File: config.mk
export PLATFORM = asap7
export DESIGN_NAME = sws_debouncer_flat
export DESIGN_NICKNAME = d
export VERILOG_FILES = /design/src/rtl/sws_debouncer_pkg.sv /design/src/rtl/sws_debouncer_if.sv /design/src/rtl/sws_debouncer_cell.sv /design/src/rtl/sws_debouncer.sv /design/src/flat_wrapper.sv
export SDC_FILE = /design/constraint.sdc
export NUM_CORES = 1
export LEC_CHECK = 0
export BUFFER_PORTS_ARGS = -buffer_cell BUFx2_ASAP7_75t_R
export CAP_MARGIN = 10
export CORE_AREA = 1 1 11.4 11.6
export CORNER = TC
export CTS_CLUSTER_SIZE = 14
export DETAILED_ROUTE_END_ITERATION = 7
export DIE_AREA = 0 0 12.4 12.6
export GPL_ROUTABILITY_DRIVEN = 0
export PLACE_DENSITY_LB_ADDON = 0.08
export RECOVER_POWER = 25
export SLEW_MARGIN = 10
export SYNTH_ARGS = -nofsm -noshare
export SYNTH_HDL_FRONTEND = slang
export SYNTH_SLANG_ARGS = --single-unit
File: constraint.sdc
# times in ps, capacitances in fF
create_clock -name clk -period 290 [get_ports clk]
set_input_delay 58 -clock clk [delete_from_list [all_inputs] [get_ports clk]]
set_output_delay 58 -clock clk [all_outputs]
set_load 1 [all_outputs]
File: src/rtl/sws_debouncer_pkg.sv
// ----------------------------------------------------------------------------
// sws_debouncer_pkg
// Shared constants for the switch-bus debouncer slice.
//   NUM_SW_DEFAULT          : number of switch lines on the board bus
//   DEBOUNCE_CYCLES_DEFAULT : stable cycles needed to accept a level (10 ms @ 125 MHz)
//   SYNC_STAGES             : depth of the per-bit input synchroniser
//   ready_cnt_width()       : width of the startup counter that drives ready_o
// ----------------------------------------------------------------------------
package sws_debouncer_pkg;

    localparam int NUM_SW_DEFAULT          = 2;
    localparam int DEBOUNCE_CYCLES_DEFAULT = 1250000;
    localparam int SYNC_STAGES             = 2;

    // The startup counter must be able to hold DEBOUNCE_CYCLES+1.
    function automatic int ready_cnt_width(input int debounce_cycles);
        return $clog2(debounce_cycles + 2);
    endfunction

endpackage

File: src/rtl/sws_debouncer_if.sv
// ----------------------------------------------------------------------------
// sws_debouncer_if
// Bundles the raw switch bus and the conditioned outputs of the debouncer.
//   sws_2bits_tri_i : raw asynchronous switch levels (into the debouncer)
//   sws_stable_o    : debounced levels
//   sws_rise_o      : one-cycle pulse on a 0->1 of a stable bit
//   sws_fall_o      : one-cycle pulse on a 1->0 of a stable bit
//   sws_change_o    : OR of all rise/fall bits
//   ready_o         : sticky, high once the first debounce window has elapsed
// Modports: master = board/consumer side, slave = debouncer side.
// ----------------------------------------------------------------------------
interface sws_debouncer_if
    import sws_debouncer_pkg::*;
#(
    parameter int NUM_SW = NUM_SW_DEFAULT
);

    logic [NUM_SW-1:0] sws_2bits_tri_i;
    logic [NUM_SW-1:0] sws_stable_o;
    logic [NUM_SW-1:0] sws_rise_o;
    logic [NUM_SW-1:0] sws_fall_o;
    logic              sws_change_o;
    logic              ready_o;

    modport master (
        output sws_2bits_tri_i,
        input  sws_stable_o,
        input  sws_rise_o,
        input  sws_fall_o,
        input  sws_change_o,
        input  ready_o
    );

    modport slave (
        input  sws_2bits_tri_i,
        output sws_stable_o,
        output sws_rise_o,
        output sws_fall_o,
        output sws_change_o,
        output ready_o
    );

endinterface

File: src/rtl/sws_debouncer_cell.sv
// ----------------------------------------------------------------------------
// debounce_cell
// One switch line: SYNC_STAGES-deep synchroniser, window counter, accepted
// (stable) level and registered rise/fall strobes.
//   clk, rst : system clock, synchronous active-high reset
//   raw      : asynchronous switch level
//   stable   : debounced level
//   rise     : one-cycle pulse, same cycle as stable going 0->1
//   fall     : one-cycle pulse, same cycle as stable going 1->0
// ----------------------------------------------------------------------------
module debounce_cell
    import sws_debouncer_pkg::*;
#(
    parameter int DEBOUNCE_CYCLES = DEBOUNCE_CYCLES_DEFAULT
) (
    input  logic clk,
    input  logic rst,
    input  logic raw,
    output logic stable,
    output logic rise,
    output logic fall
);

    localparam int             CNT_W    = $clog2(DEBOUNCE_CYCLES);
    localparam logic [CNT_W-1:0] CNT_LAST = CNT_W'(DEBOUNCE_CYCLES - 1);

    logic [SYNC_STAGES-1:0] sync_r;
    logic                   sync_s;
    logic [CNT_W-1:0]       cnt_r;
    logic [CNT_W-1:0]       cnt_nxt_s;
    logic                   stable_r;
    logic                   stable_nxt_s;
    logic                   rise_r;
    logic                   rise_nxt_s;
    logic                   fall_r;
    logic                   fall_nxt_s;

    // Shift the raw level through the synchroniser; only the last stage is used.
    always_ff @(posedge clk) begin
        if (rst) begin
            sync_r <= '0;
        end else begin
            sync_r <= {sync_r[SYNC_STAGES-2:0], raw};
        end
    end

    assign sync_s = sync_r[SYNC_STAGES-1];

    // Window counting: any sample equal to the accepted level restarts the
    // window; the DEBOUNCE_CYCLES-th differing sample in a row is accepted.
    always_comb begin
        cnt_nxt_s    = cnt_r;
        stable_nxt_s = stable_r;
        rise_nxt_s   = 1'b0;
        fall_nxt_s   = 1'b0;
        if (sync_s == stable_r) begin
            cnt_nxt_s = '0;
        end else if (cnt_r == CNT_LAST) begin
            cnt_nxt_s    = '0;
            stable_nxt_s = sync_s;
            rise_nxt_s   = sync_s;
            fall_nxt_s   = ~sync_s;
        end else begin
            cnt_nxt_s = cnt_r + CNT_W'(1);
        end
    end

    // Counter, accepted level and strobes; strobes land with the new level.
    always_ff @(posedge clk) begin
        if (rst) begin
            cnt_r    <= '0;
            stable_r <= 1'b0;
            rise_r   <= 1'b0;
            fall_r   <= 1'b0;
        end else begin
            cnt_r    <= cnt_nxt_s;
            stable_r <= stable_nxt_s;
            rise_r   <= rise_nxt_s;
            fall_r   <= fall_nxt_s;
        end
    end

    assign stable = stable_r;
    assign rise   = rise_r;
    assign fall   = fall_r;

endmodule

File: src/rtl/sws_debouncer.sv
// ----------------------------------------------------------------------------
// sws_debouncer
// Input-side conditioning of the board switch bus: per-bit synchronise and
// debounce, plus a combined change strobe and a sticky startup-ready flag.
//   clk : system clock (single domain)
//   rst : synchronous active-high reset
//   sw  : sws_debouncer_if.slave (raw switches in, stable/rise/fall/change/ready out)
// ----------------------------------------------------------------------------
module sws_debouncer
    import sws_debouncer_pkg::*;
#(
    parameter int NUM_SW          = NUM_SW_DEFAULT,
    parameter int DEBOUNCE_CYCLES = DEBOUNCE_CYCLES_DEFAULT
) (
    input  logic            clk,
    input  logic            rst,
    sws_debouncer_if.slave  sw
);

    // ready_o rises on the same edge a switch held at 1 through reset is
    // accepted: DEBOUNCE_CYCLES+2 edges after the last reset edge.
    localparam int             RDY_W    = ready_cnt_width(DEBOUNCE_CYCLES);
    localparam logic [RDY_W-1:0] RDY_LAST = RDY_W'(DEBOUNCE_CYCLES + 1);

    logic [NUM_SW-1:0] stable_s;
    logic [NUM_SW-1:0] rise_s;
    logic [NUM_SW-1:0] fall_s;
    logic [RDY_W-1:0]  rdy_cnt_r;
    logic [RDY_W-1:0]  rdy_cnt_nxt_s;
    logic              ready_r;
    logic              ready_nxt_s;

    for (genvar i = 0; i < NUM_SW; i++) begin : g_cell
        debounce_cell #(
            .DEBOUNCE_CYCLES (DEBOUNCE_CYCLES)
        ) u_cell (
            .clk    (clk),
            .rst    (rst),
            .raw    (sw.sws_2bits_tri_i[i]),
            .stable (stable_s[i]),
            .rise   (rise_s[i]),
            .fall   (fall_s[i])
        );
    end

    // Startup counter: runs once after reset, then parks with ready held high.
    always_comb begin
        rdy_cnt_nxt_s = rdy_cnt_r;
        ready_nxt_s   = ready_r;
        if (ready_r) begin
            rdy_cnt_nxt_s = rdy_cnt_r;
        end else if (rdy_cnt_r == RDY_LAST) begin
            ready_nxt_s = 1'b1;
        end else begin
            rdy_cnt_nxt_s = rdy_cnt_r + RDY_W'(1);
        end
    end

    // Startup counter and ready flag registers.
    always_ff @(posedge clk) begin
        if (rst) begin
            rdy_cnt_r <= '0;
            ready_r   <= 1'b0;
        end else begin
            rdy_cnt_r <= rdy_cnt_nxt_s;
            ready_r   <= ready_nxt_s;
        end
    end

    assign sw.sws_stable_o = stable_s;
    assign sw.sws_rise_o   = rise_s;
    assign sw.sws_fall_o   = fall_s;
    // Both inputs are registered, so the OR cannot stretch or split a pulse.
    assign sw.sws_change_o = |(rise_s | fall_s);
    assign sw.ready_o      = ready_r;

endmodule
File: src/flat_wrapper.sv
// flat-port wrapper written by rule: the top's interface ports become plain ports
module sws_debouncer_flat import sws_debouncer_pkg::*;
#(
    parameter int NUM_SW          = NUM_SW_DEFAULT,
    parameter int DEBOUNCE_CYCLES = DEBOUNCE_CYCLES_DEFAULT
)
  (clk, rst, sw_sws_2bits_tri_i, sw_sws_stable_o, sw_sws_rise_o, sw_sws_fall_o, sw_sws_change_o, sw_ready_o);
  sws_debouncer_if #(.NUM_SW(NUM_SW)) sw_i ();
  input  logic clk;
  input  logic rst;
  input wire logic [$bits(sw_i.sws_2bits_tri_i)-1:0] sw_sws_2bits_tri_i;
  output wire logic [$bits(sw_i.sws_stable_o)-1:0] sw_sws_stable_o;
  output wire logic [$bits(sw_i.sws_rise_o)-1:0] sw_sws_rise_o;
  output wire logic [$bits(sw_i.sws_fall_o)-1:0] sw_sws_fall_o;
  output wire logic [$bits(sw_i.sws_change_o)-1:0] sw_sws_change_o;
  output wire logic [$bits(sw_i.ready_o)-1:0] sw_ready_o;
  assign sw_i.sws_2bits_tri_i = sw_sws_2bits_tri_i;
  assign sw_sws_stable_o = sw_i.sws_stable_o;
  assign sw_sws_rise_o = sw_i.sws_rise_o;
  assign sw_sws_fall_o = sw_i.sws_fall_o;
  assign sw_sws_change_o = sw_i.sws_change_o;
  assign sw_ready_o = sw_i.ready_o;
  sws_debouncer #(.NUM_SW(NUM_SW), .DEBOUNCE_CYCLES(DEBOUNCE_CYCLES)) u_core (.clk(clk), .rst(rst), .sw(sw_i));
endmodule
-- Word-level counts from Yosys, hierarchy flattened
Cells that the tools add are included.
- flip-flop bits (word level): 74
- input port bits: 4
- output and inout port bits: 8
- word-level logic and storage cells: 39
- $add $sub $neg: 3
- equal/unequal tests: 5
- muxes and demuxes: 2
- bitwise operators: 9
- reduce and logical (&&, ||, !) cells: 8
- operators by type and width (kind ; count):
    21-bit by 1-bit adder with 21-bit output, second input constant ; 3
    21-bit == test, second input constant ; 3
    3-bit OR reduction ; 4
    1-bit NOT ; 8
    2-bit AND reduction ; 3
    1-bit == test ; 2
    1-bit 2-to-1 mux ; 2
    2-bit OR ; 1
    2-bit OR reduction ; 1

-- Logic depth before layout (Yosys ltp)
Gate-level depths: netlist of the first run.
- depth in word-level cells: 3
- mapped depth: 7
- depth with buffers taken out: 5

-- By module
Synthesis of the first run repeated with hierarchy kept, for this count alone.
- cells, all modules: 347
- area, all modules: 48.420 um^2
- by module, submodules not included (module ; instances ; cells an instance ; area an instance (um^2) ; sequential area each (um^2)):
    debounce_cell ; 2 ; 115 ; 16.315 ; 7.582
    sws_debouncer ; 1 ; 117 ; 15.790 ; 6.415

-- Worst setup path after synthesis of the first run
No wires, ideal clock.
- path type: reg2reg
- start: register u_core.rdy_cnt_r[0]
- end: register u_core.rdy_cnt_r[12]
- setup time: 14.8 ps
- data arrival time: 309.0 ps
- path slack: -33.8 ps
- cell stages (with the launch flop): 7
- path buffers: 1
- period minus slack after synthesis: 323.8 ps
- cell sequence: DFFHQNx1 -> OR4x1 -> OR5x1 -> OR5x1 -> BUFx6f -> XOR2x2 -> AND2x4
- cells in the longest elaborated chain, start to end: 3
- elaborated cells on any way between the ends: 4
- RTL lines (element ; line ; text):
    from (decl) ; sws_debouncer.sv:28 ; logic [RDY_W-1:0] rdy_cnt_r;
    from (signal assigned) ; sws_debouncer.sv:65 ; rdy_cnt_r <= rdy_cnt_nxt_s;
    branches (longest 3 deep; another with 21-bit by 1-bit adder with 21-bit output) ; - ;
Parallel ways; which one is timed is not known.
A chain may end at the register's enable or synchronous reset.

-- Worst setup path after layout of the first run
- start: register u_core.rdy_cnt_r[0]
- end: register u_core.rdy_cnt_r[16]
Same word-level chain as after synthesis.

==> impl_metrics.env, run 1 <==
export IMPL_nFillCells=563
export IMPL_vias=3217
export IMPL_outcome="complete, but fails checks"
export IMPL_drive_above_1_share=0.381
export IMPL_start_kind="register"
export IMPL_wirelength_um=756
export IMPL_fp_dieArea_um2=156
export IMPL_syn_inst=357
export IMPL_cts_clk_slew_worst_paths_ps=37
export IMPL_drtIter0Drc=58
export IMPL_syn_area_per_cell_um2=0.133
export IMPL_cp_arrival_ps=356
export IMPL_antenna_left=0
export IMPL_hp_class="in2reg"
export IMPL_synthAdderAreaFrac=0
export IMPL_holdPathStages=2
export IMPL_cp_required_ps=341
export IMPL_multi_input_area_um2=23.5
export IMPL_synth_comb_area_leader="simple AND/OR/NAND/NOR gates"
export IMPL_yosys_area_top_type_share=0.453
export IMPL_fmax_ghz=3.28
export IMPL_portBuffers=11
export IMPL_leakagePower_nw=61.5
export IMPL_vias_per_cell=6.22
export IMPL_ctsLongestPathBuffers=2
export IMPL_clock_latency_ps=65
export IMPL_grt_max_degree=24
export IMPL_path_max_fanout=5
export IMPL_grt_usage=0.0620
export IMPL_wl_m4_um=48
export IMPL_worst_slew_pin_slew_ps=60.7
export IMPL_powerDensity_nw_per_um2=8970
export IMPL_io_pins=12
export IMPL_synthXorXnorAreaFrac=0.0472
export IMPL_initial_utilization=0.448
export IMPL_coreArea_um2=106
export IMPL_r2r_cells=6
export IMPL_synth_fp_nets=361
export IMPL_clock_sink_count=74
export IMPL_seqCellArea_um2=21.6
export IMPL_wire_per_inst_um=1.46
export IMPL_die_y_um=12.6
export IMPL_finalSetupTns_ps=-94.3
export IMPL_peakVddDrop_uv=3030
export IMPL_rsz0062_at_grt="true"
export IMPL_relSlewSlack=0.810
export IMPL_h_tree_depth=3
export IMPL_root_buffer="BUFx2"
export IMPL_ys_ff_latch=74
export IMPL_grt_pass1_vias=2939
export IMPL_syn_area_um2=47.6
export IMPL_die_x_um=12.4
export IMPL_ys_top_cells_by_area="DFFHQNx1 45%, AND3x1 8.5%, NAND2x1 6.6%"
export IMPL_endpoint_kind="register"
export IMPL_period_minus_slack_ps=305
export IMPL_dpl_worst_slack_ps=-13.3
export IMPL_final_cells=517
export IMPL_finalSetupViolCount=11
export IMPL_row_count=38
export IMPL_drc_errors=0
export IMPL_violations="negative setup slack"
export IMPL_ys_warn_count=1
export IMPL_drv_cap=0
export IMPL_drt_pass1_iterations=3
export IMPL_wl_m3_um=339
export IMPL_period_share=1.05
export IMPL_synth_compound_area_frac=0.0652
export IMPL_dp_final_hpwl_um=543
export IMPL_wl_m2_um=352
export IMPL_final_max_slew_viol_count=0
export IMPL_path_class="reg2reg"
export IMPL_synth_largest_area_cell="DFFHQNx1"
export IMPL_cts_tree="built"
export IMPL_nets=440
export IMPL_cts_buffers=9
export IMPL_seq_area_frac_synth=0.453
export IMPL_area_growth_pct=21.6
export IMPL_n_antenna_cell=0
export IMPL_dp_cells=481
export IMPL_grt_pass1_wl_um=1270
export IMPL_gr_total_overflow=0
export IMPL_hold_viol=0
export IMPL_synthSimpleGateAreaFrac=0.377
export IMPL_synth_cell_types=25
export IMPL_clock_skew_ps=6.21
export IMPL_fin_ws_ps=-15.0
-- timing repair --
item	4_1_cts	5_1_grt
gates resized for setup	3	4
pin swaps	16	12
setup buffers	4	12
hold buffers	0	2
endpoints found under the setup margin	36	42
gates cloned	1	1
hold endpoints to repair	0	2
-- metal layers --
metal / part of all wire / track usage
M2: 0.47 / 0.157
M3: 0.45 / 0.108
M4: 0.063 / 0.0192
M5: 0.020 / 0.0230
M6: 0 / 0
M7: 0 / 0
-- state kept, by name, indices dropped and copies added (netlist names) --
name                         cells
u_core.g_cell.u_cell.rise        2
u_core.rdy_cnt_r                21
u_core.g_cell.u_cell.cnt_r      42
u_core.g_cell.u_cell.fall        2
u_core.g_cell.u_cell.sync_r      4
u_core.g_cell.u_cell.stable      2
u_core.sw.ready_o                1
-- per-stage QoR --
step	power [mW]	cell area (µm²)	hold slack (ps)	util
final	0.519	57.9	8.10	0.544
after global routing	0.534	57.9	1.91	0.544
after CTS	0.523	56.5	0.465	0.531
after detailed placement	0.329	54.3	51.8	0.510
after global placement	0.329	54.3	50.2	0.510
after floorplan	0.325	47.8	47.7	-
-- critical path: stages (launching register included) --
cell and delay, ps:
DFFHQNx1 60, OR4x1 44, OR5x1 61, OR5x1 54, BUFx3 29, OAI21x1 13, AND3x2 29
-- layout make-up --
class	count	area share
flip-flops and latches	74	0.373
repair buffers	86	0.131
clock buffers	14	0.0270
multi-input cells	237	0.407
well taps	76	0.0383
inverters	28	0.0214
clock inverters	2	0.00302
-- power breakdown --
group	total [mW]	internal (mW)	switching [mW]
clock network	0.203	0.0960	0.107
logic	0.0146	0.00717	0.00736
registers	0.302	0.301	0.00117
-- synth_stat cells --
cell       n
OR5x1     11
AND3x2     4
INVx1     27
AOI211x1   1
AND2x4     1
OAI21x1   15
XOR2x2     9
OA21x2     3
NAND2x1   36
OR3x1     31
OR4x1     22
DFFHQNx1  74
NAND3x1    1
OR2x2     16
AND2x2    17
AO21x1     2
INVx2      1
BUFx6f     1
AND4x1     4
BUFx2     16
NOR2x1     6
OA211x2    6
BUFx3      2
XNOR2x2    5
AND3x1    46
-- logic make-up after synthesis --
family                    Yosys count
xor gates and xnor gates           14
AOI/OAI and AO/OA                  27
buffers and inverters              47
DFF                                74
and+or+nand+nor                   195
-- layout by cell type (no fill, tap or decap) --
master	n
BUFx4f	1
OR5x2	1
BUFx6f	4
XOR2x2	9
INVx2	1
NAND3x1	1
BUFx2	24
AND3x2	5
AND2x2	16
AND4x1	4
OR2x2	16
AO21x1	2
OR4x2	1
NAND2x1	36
AOI211x1	1
OR5x1	10
XNOR2x2	5
INVx3	1
OR3x1	31
BUFx10	1
NOR2x1	6
OR4x1	21
BUFx3	69
DFFHQNx1	74
INVx1	27
OA211x2	6
AND3x1	45
OA21x2	3
AND2x4	3
OAI21x1	15
INVx5	1
BUFx24	1
-- final timing paths --
| check | start | slack, ps | end |
|---|---|---|---|
| worst max-delay path | u_core.rdy_cnt_r[0] | -15 | u_core.rdy_cnt_r[16] |
| worst min-delay path | rst | 8 | u_core.g_cell[0].u_cell.sync_r[1] |
| worst max register to register | u_core.rdy_cnt_r[0] | -15 | u_core.rdy_cnt_r[16] |
| worst min register to register | u_core.g_cell[0].u_cell.sync_r[0] | 46 | u_core.g_cell[0].u_cell.sync_r[1] |
Power figures use the tool's default switching activity.
==> run 2, diff against run 1 <==
==> constraint.sdc (replaced) <==
# times in ps, capacitances in fF
create_clock -name clk -period 270 [get_ports clk]
set_input_delay 54 -clock clk [delete_from_list [all_inputs] [get_ports clk]]
set_output_delay 54 -clock clk [all_outputs]
set_load 1 [all_outputs]
==> run 2 against run 1 <==
  * The run still ends with negative setup slack unresolved
  * Clock power up 31%
  * Sequential cell count unchanged
  * Clock skew down 0.23 ps
  * Routed wire length up 0.93%
  * Register-to-register slack worse by 9.8 ps
  * Total power up 17%
  * Setup slack worse by 9.8 ps
  * Sequential power up 7.6%
  * Highest routed layer unchanged
==> impl_metrics.env, run 2 (synthesized netlist as in run 1, its figures left out) <==
export IMPL_r2r_start="u_core.g_cell[1].u_cell.cnt_r[1]"
export IMPL_mostFrequentLayoutCell="DFFHQNx1"
export IMPL_period_share=1.09
export IMPL_area_growth_pct=25.6
export IMPL_outcome="complete, but fails checks"
export IMPL_reg2reg_to="u_core.g_cell[1].u_cell.cnt_r[16]"
export IMPL_finalSetupViolCount=51
export IMPL_gr_total_overflow=0
export IMPL_endpoint_kind="register"
export IMPL_largest_reg_flops=42
export IMPL_io_pins=12
export IMPL_crit_end="u_core.g_cell[1].u_cell.cnt_r[16]"
export IMPL_portBuffers=11
export IMPL_relSlewSlack=0.676
export IMPL_vias_per_cell=6.21
export IMPL_wirelength_um=763
export IMPL_clock_latency_ps=65
export IMPL_path_cells="OR4x2, OR5x1, OR4x1, XOR2x2, AND2x2"
export IMPL_row_count=38
export IMPL_initial_utilization=0.448
export IMPL_rsz0062_at_grt="true"
export IMPL_clock_sink_count=74
export IMPL_slowest_delay_ps=62
export IMPL_h_tree_depth=3
export IMPL_drtIter0Drc=24
export IMPL_n_antenna_cell=0
export IMPL_cts_clk_slew_worst_paths_ps=37
export IMPL_vias=3273
export IMPL_grt_pass1_wl_um=1320
export IMPL_cp_arrival_ps=348
export IMPL_drive_above_1_share=0.395
export IMPL_grt_usage=0.0639
export IMPL_wl_m3_um=374
export IMPL_drv_cap=0
export IMPL_crit_slowest_cell="OR5x1"
export IMPL_top_register="u_core.g_cell.u_cell.cnt_r"
export IMPL_final_max_slew_viol_count=0
export IMPL_powerDensity_nw_per_um2=10200
export IMPL_cp_required_ps=323
export IMPL_path_class="reg2reg"
export IMPL_peakVddDrop_uv=5780
export IMPL_path_max_fanout=5
export IMPL_grt_max_degree=27
export IMPL_fin_hold_ws_ps=18.2
export IMPL_hp_class="in2reg"
export IMPL_nets=450
export IMPL_wl_m2_um=337
export IMPL_grt_pass1_vias=3105
export IMPL_period_minus_slack_ps=295
export IMPL_r2r_cells=5
export IMPL_fin_ws_ps=-24.9
export IMPL_cts_buffers=9
export IMPL_drt_pass1_iterations=2
export IMPL_wl_m4_um=33
export IMPL_fp_dieArea_um2=156
export IMPL_ctsLongestPathBuffers=2
export IMPL_cts_tree="built"
export IMPL_worstSetupStartpoint="u_core.g_cell[1].u_cell.cnt_r[1]"
export IMPL_dp_final_hpwl_um=553
export IMPL_antenna_left=0
export IMPL_die_x_um=12.4
export IMPL_final_cell_mix="74 x DFFHQNx1, 73 x BUFx3, 45 x AND3x1, 36 x NAND2x1, 31 x OR3x1"
export IMPL_violations="negative setup slack"
export IMPL_clock_skew_ps=5.99
export IMPL_wire_per_inst_um=1.45
export IMPL_root_buffer="BUFx2"
export IMPL_largestRegisters="u_core.g_cell.u_cell.cnt_r: 42 flops, u_core.rdy_cnt_r: 21 flops, u_core.g_cell.u_cell.sync_r: 4 flops"
export IMPL_leakagePower_nw=65.8
export IMPL_placed_area_um2=55.0
export IMPL_final_cell_area_um2=59.8
export IMPL_hold_viol=0
export IMPL_fmax_ghz=3.39
export IMPL_coreArea_um2=106
export IMPL_start_kind="register"
export IMPL_worst_slew_pin_slew_ps=104
export IMPL_r2r_setup_slack_ps=-25
export IMPL_die_y_um=12.6
export IMPL_drc_errors=0
[run 2: power breakdown]
part / total [mW] / internal, mW / switching (mW)
clock network: 0.266 / 0.154 / 0.112
registers: 0.325 / 0.323 / 0.00128
logic: 0.0168 / 0.00841 / 0.00836
total: 0.608 / 0.485 / 0.122
[run 2: metrics by stage]
| step | setup WS, ps | power, mW | instances | setup TNS, ps | utilization |
|---|---|---|---|---|---|
| after global routing | -31.4 | 0.625 | 527 | -1215 | 0.562 |
| final | -24.9 | 0.608 | 527 | -896 | 0.562 |
| after CTS | -24.9 | 0.611 | 521 | -795 | 0.556 |
| after detailed placement | -35.3 | 0.354 | 489 | -871 | 0.517 |
| after global placement | -33.7 | 0.354 | 489 | -860 | 0.517 |
| after floorplan | -50.5 | 0.349 | 357 | -931 | - |
[run 2: final cells by class]
type / count / area (µm²)
timing repair buffer: 97 / 8.79
tap: 76 / 2.22
sequential: 74 / 21.6
fill: 541 / 46.6
inverter: 28 / 1.24
multi-input combinational: 236 / 23.7
clock buffer: 16 / 2.23
[run 2: worst max-delay path, delay by kind of cell (launching register included)]
kind,cells,cell delay (ps)
xor gates and xnor gates,1,37
DFF,1,60
and+or+nand+nor,4,185
[run 2: timing repair]
| action | 4_1_cts | 5_1_grt |
|---|---|---|
| gates resized for setup | 15 | 2 |
| endpoints found under the setup margin | 51 | 55 |
| setup buffers | 14 | 5 |
| hold endpoints to repair | 2 | 2 |
| pin swaps | 25 | 7 |
| hold buffers | 2 | 1 |
[run 2: worst min-delay path by stage]
| stage | end | cells after the start | start | slack (ps) |
|---|---|---|---|---|
| after floorplan | u_core.g_cell[0].u_cell.sync_r[1] | 1 | u_core.g_cell[0].u_cell.sync_r[0] | 48 |
| after global placement | u_core.g_cell[1].u_cell.sync_r[1] | 1 | u_core.g_cell[1].u_cell.sync_r[0] | 49 |
| after detailed placement | u_core.g_cell[1].u_cell.sync_r[1] | 1 | u_core.g_cell[1].u_cell.sync_r[0] | 50 |
| after CTS | u_core.g_cell[1].u_cell.sync_r[1] | 2 | rst | 3 |
| after global routing | u_core.g_cell[0].u_cell.sync_r[0] | 3 | sw_sws_2bits_tri_i[0] | 10 |
| final | u_core.g_cell[0].u_cell.sync_r[0] | 3 | sw_sws_2bits_tri_i[0] | 18 |
[run 2: layer usage]
metal | share of wire | up-vias | track usage
M6 | 0 | 0 | 0
M7 | 0 | - | 0
M3 | 0.49 | 108 | 0.124
M5 | 0.024 | 0 | 0.0253
M2 | 0.44 | 1741 | 0.149
M4 | 0.043 | 18 | 0.0155
M1 | - | 1406 | -
==> run 3, diff against run 2 <==
==> constraint.sdc (replaced) <==
# times in ps, capacitances in fF
create_clock -name clk -period 240 [get_ports clk]
set_input_delay 48 -clock clk [delete_from_list [all_inputs] [get_ports clk]]
set_output_delay 48 -clock clk [all_outputs]
set_load 1 [all_outputs]
==> run 3 against run 2 <==
  * The run still ends with negative setup slack unresolved
  * Count of clock-buffer cells in the layout down 2
  * Design area is 2.8% higher
  * Total power grew 13%
  * Clock power rose by 13%
  * Clock skew increased by 1.1 ps
  * Fmax shrank 0.13%
  * Sequential share of layout area fell by 0.98 points
  * Global-route usage increased by 0.13 points
  * Utilization rose by 1.6 points
  * Non-clock buffer count up 17
  * Routed wire length up 2.0%
==> impl_metrics.env, run 3 (synthesized netlist as in run 1, its figures left out) <==
export IMPL_peakVddDrop_uv=5390
export IMPL_final_max_slew_viol_count=0
export IMPL_clock_latency_ps=67
export IMPL_worst_slew_pin_slew_ps=65.0
export IMPL_fmax_ghz=3.39
export IMPL_crit_path_frequent_cell="OR5x1"
export IMPL_dp_final_hpwl_um=570
export IMPL_rsz0062_at_grt="true"
export IMPL_powerDensity_nw_per_um2=11100
export IMPL_area_growth_pct=29.1
export IMPL_gr_total_overflow=0
export IMPL_fin_util=0.578
export IMPL_fin_hold_ws_ps=8.09
export IMPL_path_buf_inv=0
export IMPL_cts_tree="built"
export IMPL_cts_buffers=9
export IMPL_drv_cap=0
export IMPL_grt_pass1_vias=3199
export IMPL_largestRegisters="u_core.g_cell.u_cell.cnt_r: 42 flops, u_core.rdy_cnt_r: 21 flops, u_core.g_cell.u_cell.sync_r: 4 flops"
export IMPL_finalPower_mw=0.684
export IMPL_clock_sink_count=74
export IMPL_path_max_fanout=5
export IMPL_crit_slowest_cell="DFFHQNx1"
export IMPL_grt_pass1_wl_um=1350
export IMPL_grt_max_degree=25
export IMPL_grt_usage=0.0652
export IMPL_wl_m4_um=40
export IMPL_cp_required_ps=293
export IMPL_nets=467
export IMPL_drt_pass1_iterations=3
export IMPL_top_layer_used="M5"
export IMPL_coreArea_um2=106
export IMPL_ctsLongestPathBuffers=2
export IMPL_clock_skew_ps=7.05
export IMPL_critPathTopFamily="simple AND/OR/NAND/NOR gates"
export IMPL_path_cells="OR4x1, OR5x1, OR5x1, XOR2x2, AND2x2"
export IMPL_wire_per_inst_um=1.43
export IMPL_period_share=1.23
export IMPL_vias=3392
export IMPL_antenna_left=0
export IMPL_fp_dieArea_um2=156
export IMPL_violations="negative setup slack"
export IMPL_dp_cells=510
export IMPL_final_cells=544
export IMPL_initial_utilization=0.448
export IMPL_leakagePower_nw=69.8
export IMPL_cp_depth=5
export IMPL_h_tree_depth=3
export IMPL_hp_class="in2reg"
export IMPL_vias_per_cell=6.24
export IMPL_relSlewSlack=0.797
export IMPL_placed_area_um2=56.8
export IMPL_drc_errors=0
export IMPL_wl_m3_um=361
export IMPL_die_x_um=12.4
export IMPL_root_buffer="BUFx2"
export IMPL_outcome="complete, but fails checks"
export IMPL_final_cell_mix="91 x BUFx3, 74 x DFFHQNx1, 45 x AND3x1, 35 x NAND2x1, 31 x OR3x1"
export IMPL_path_class="reg2reg"
export IMPL_wirelength_um=778
export IMPL_period_minus_slack_ps=295
export IMPL_start_kind="register"
export IMPL_cts_clk_slew_worst_paths_ps=38
export IMPL_slowest_delay_ps=61
export IMPL_hold_viol=0
export IMPL_row_count=38
export IMPL_largest_reg_flops=42
export IMPL_final_cell_area_um2=61.5
export IMPL_n_antenna_cell=0
export IMPL_drtIter0Drc=45
export IMPL_fin_ws_ps=-55.3
export IMPL_r2r_cells=5
export IMPL_io_pins=12
export IMPL_drive_above_1_share=0.415
export IMPL_wl_m2_um=355
export IMPL_die_y_um=12.6
export IMPL_finalSetupViolCount=61
export IMPL_endpoint_kind="register"
export IMPL_top_register="u_core.g_cell.u_cell.cnt_r"
export IMPL_holdPathStages=3
export IMPL_mostFrequentLayoutCell="BUFx3"
export IMPL_portBuffers=11
export IMPL_cp_arrival_ps=348
[run 3: area by class of cell]
cell class | count | area, µm²
clock buffer | 14 | 2.01
clock inverter | 2 | 0.219
fill | 562 | 44.9
inverter | 28 | 1.24
multi-input combinational | 236 | 23.8
sequential | 74 | 21.6
tap | 76 | 2.22
timing repair buffer | 114 | 10.4
[run 3: worst paths after layout]
kind	startpoint	end	slack, ps
setup reg to reg	u_core.g_cell[1].u_cell.cnt_r[4]	u_core.g_cell[1].u_cell.cnt_r[20]	-55
setup / recovery	u_core.g_cell[1].u_cell.cnt_r[4]	u_core.g_cell[1].u_cell.cnt_r[20]	-55
hold / removal	rst	u_core.g_cell[0].u_cell.sync_r[1]	8
hold reg to reg	u_core.g_cell[0].u_cell.sync_r[0]	u_core.g_cell[0].u_cell.sync_r[1]	43
[run 3: per-layer routing]
layer  vias up  track usage
M1        1440            -
M2        1832        0.161
M3         103        0.119
M4          17       0.0150
M5           0       0.0264
M6           0            0
M7           -            0
[run 3: power by group]
group | leakage [nW] | internal [mW] | switching, mW
clock network | 3.01 | 0.164 | 0.136
logic | 50.6 | 0.00970 | 0.00944
registers | 16.2 | 0.364 | 0.00134
total | 69.8 | 0.538 | 0.147
[run 3: timing repair]
item,in CTS,in global routing
endpoints found under the setup margin,63,67
gates cloned,1,0
gates resized for setup,14,9
hold buffers,2,0
pin swaps,35,12
hold endpoints to repair,2,0
setup buffers,10,6
[run 3: per-stage QoR]
stage / setup WS [ps] / setup TNS [ps]
2_1_floorplan: -80.5 / -2506
3_3_place_gp: -59.8 / -2504
3_5_place_dp: -60.6 / -2509
4_1_cts: -55.9 / -2458
5_1_grt: -63.1 / -2920
6_report: -55.3 / -2341
[run 3: worst min-delay path, cell delays in order]
cell	delay, ps
BUFx2	15
BUFx3	20
NOR2x1	9
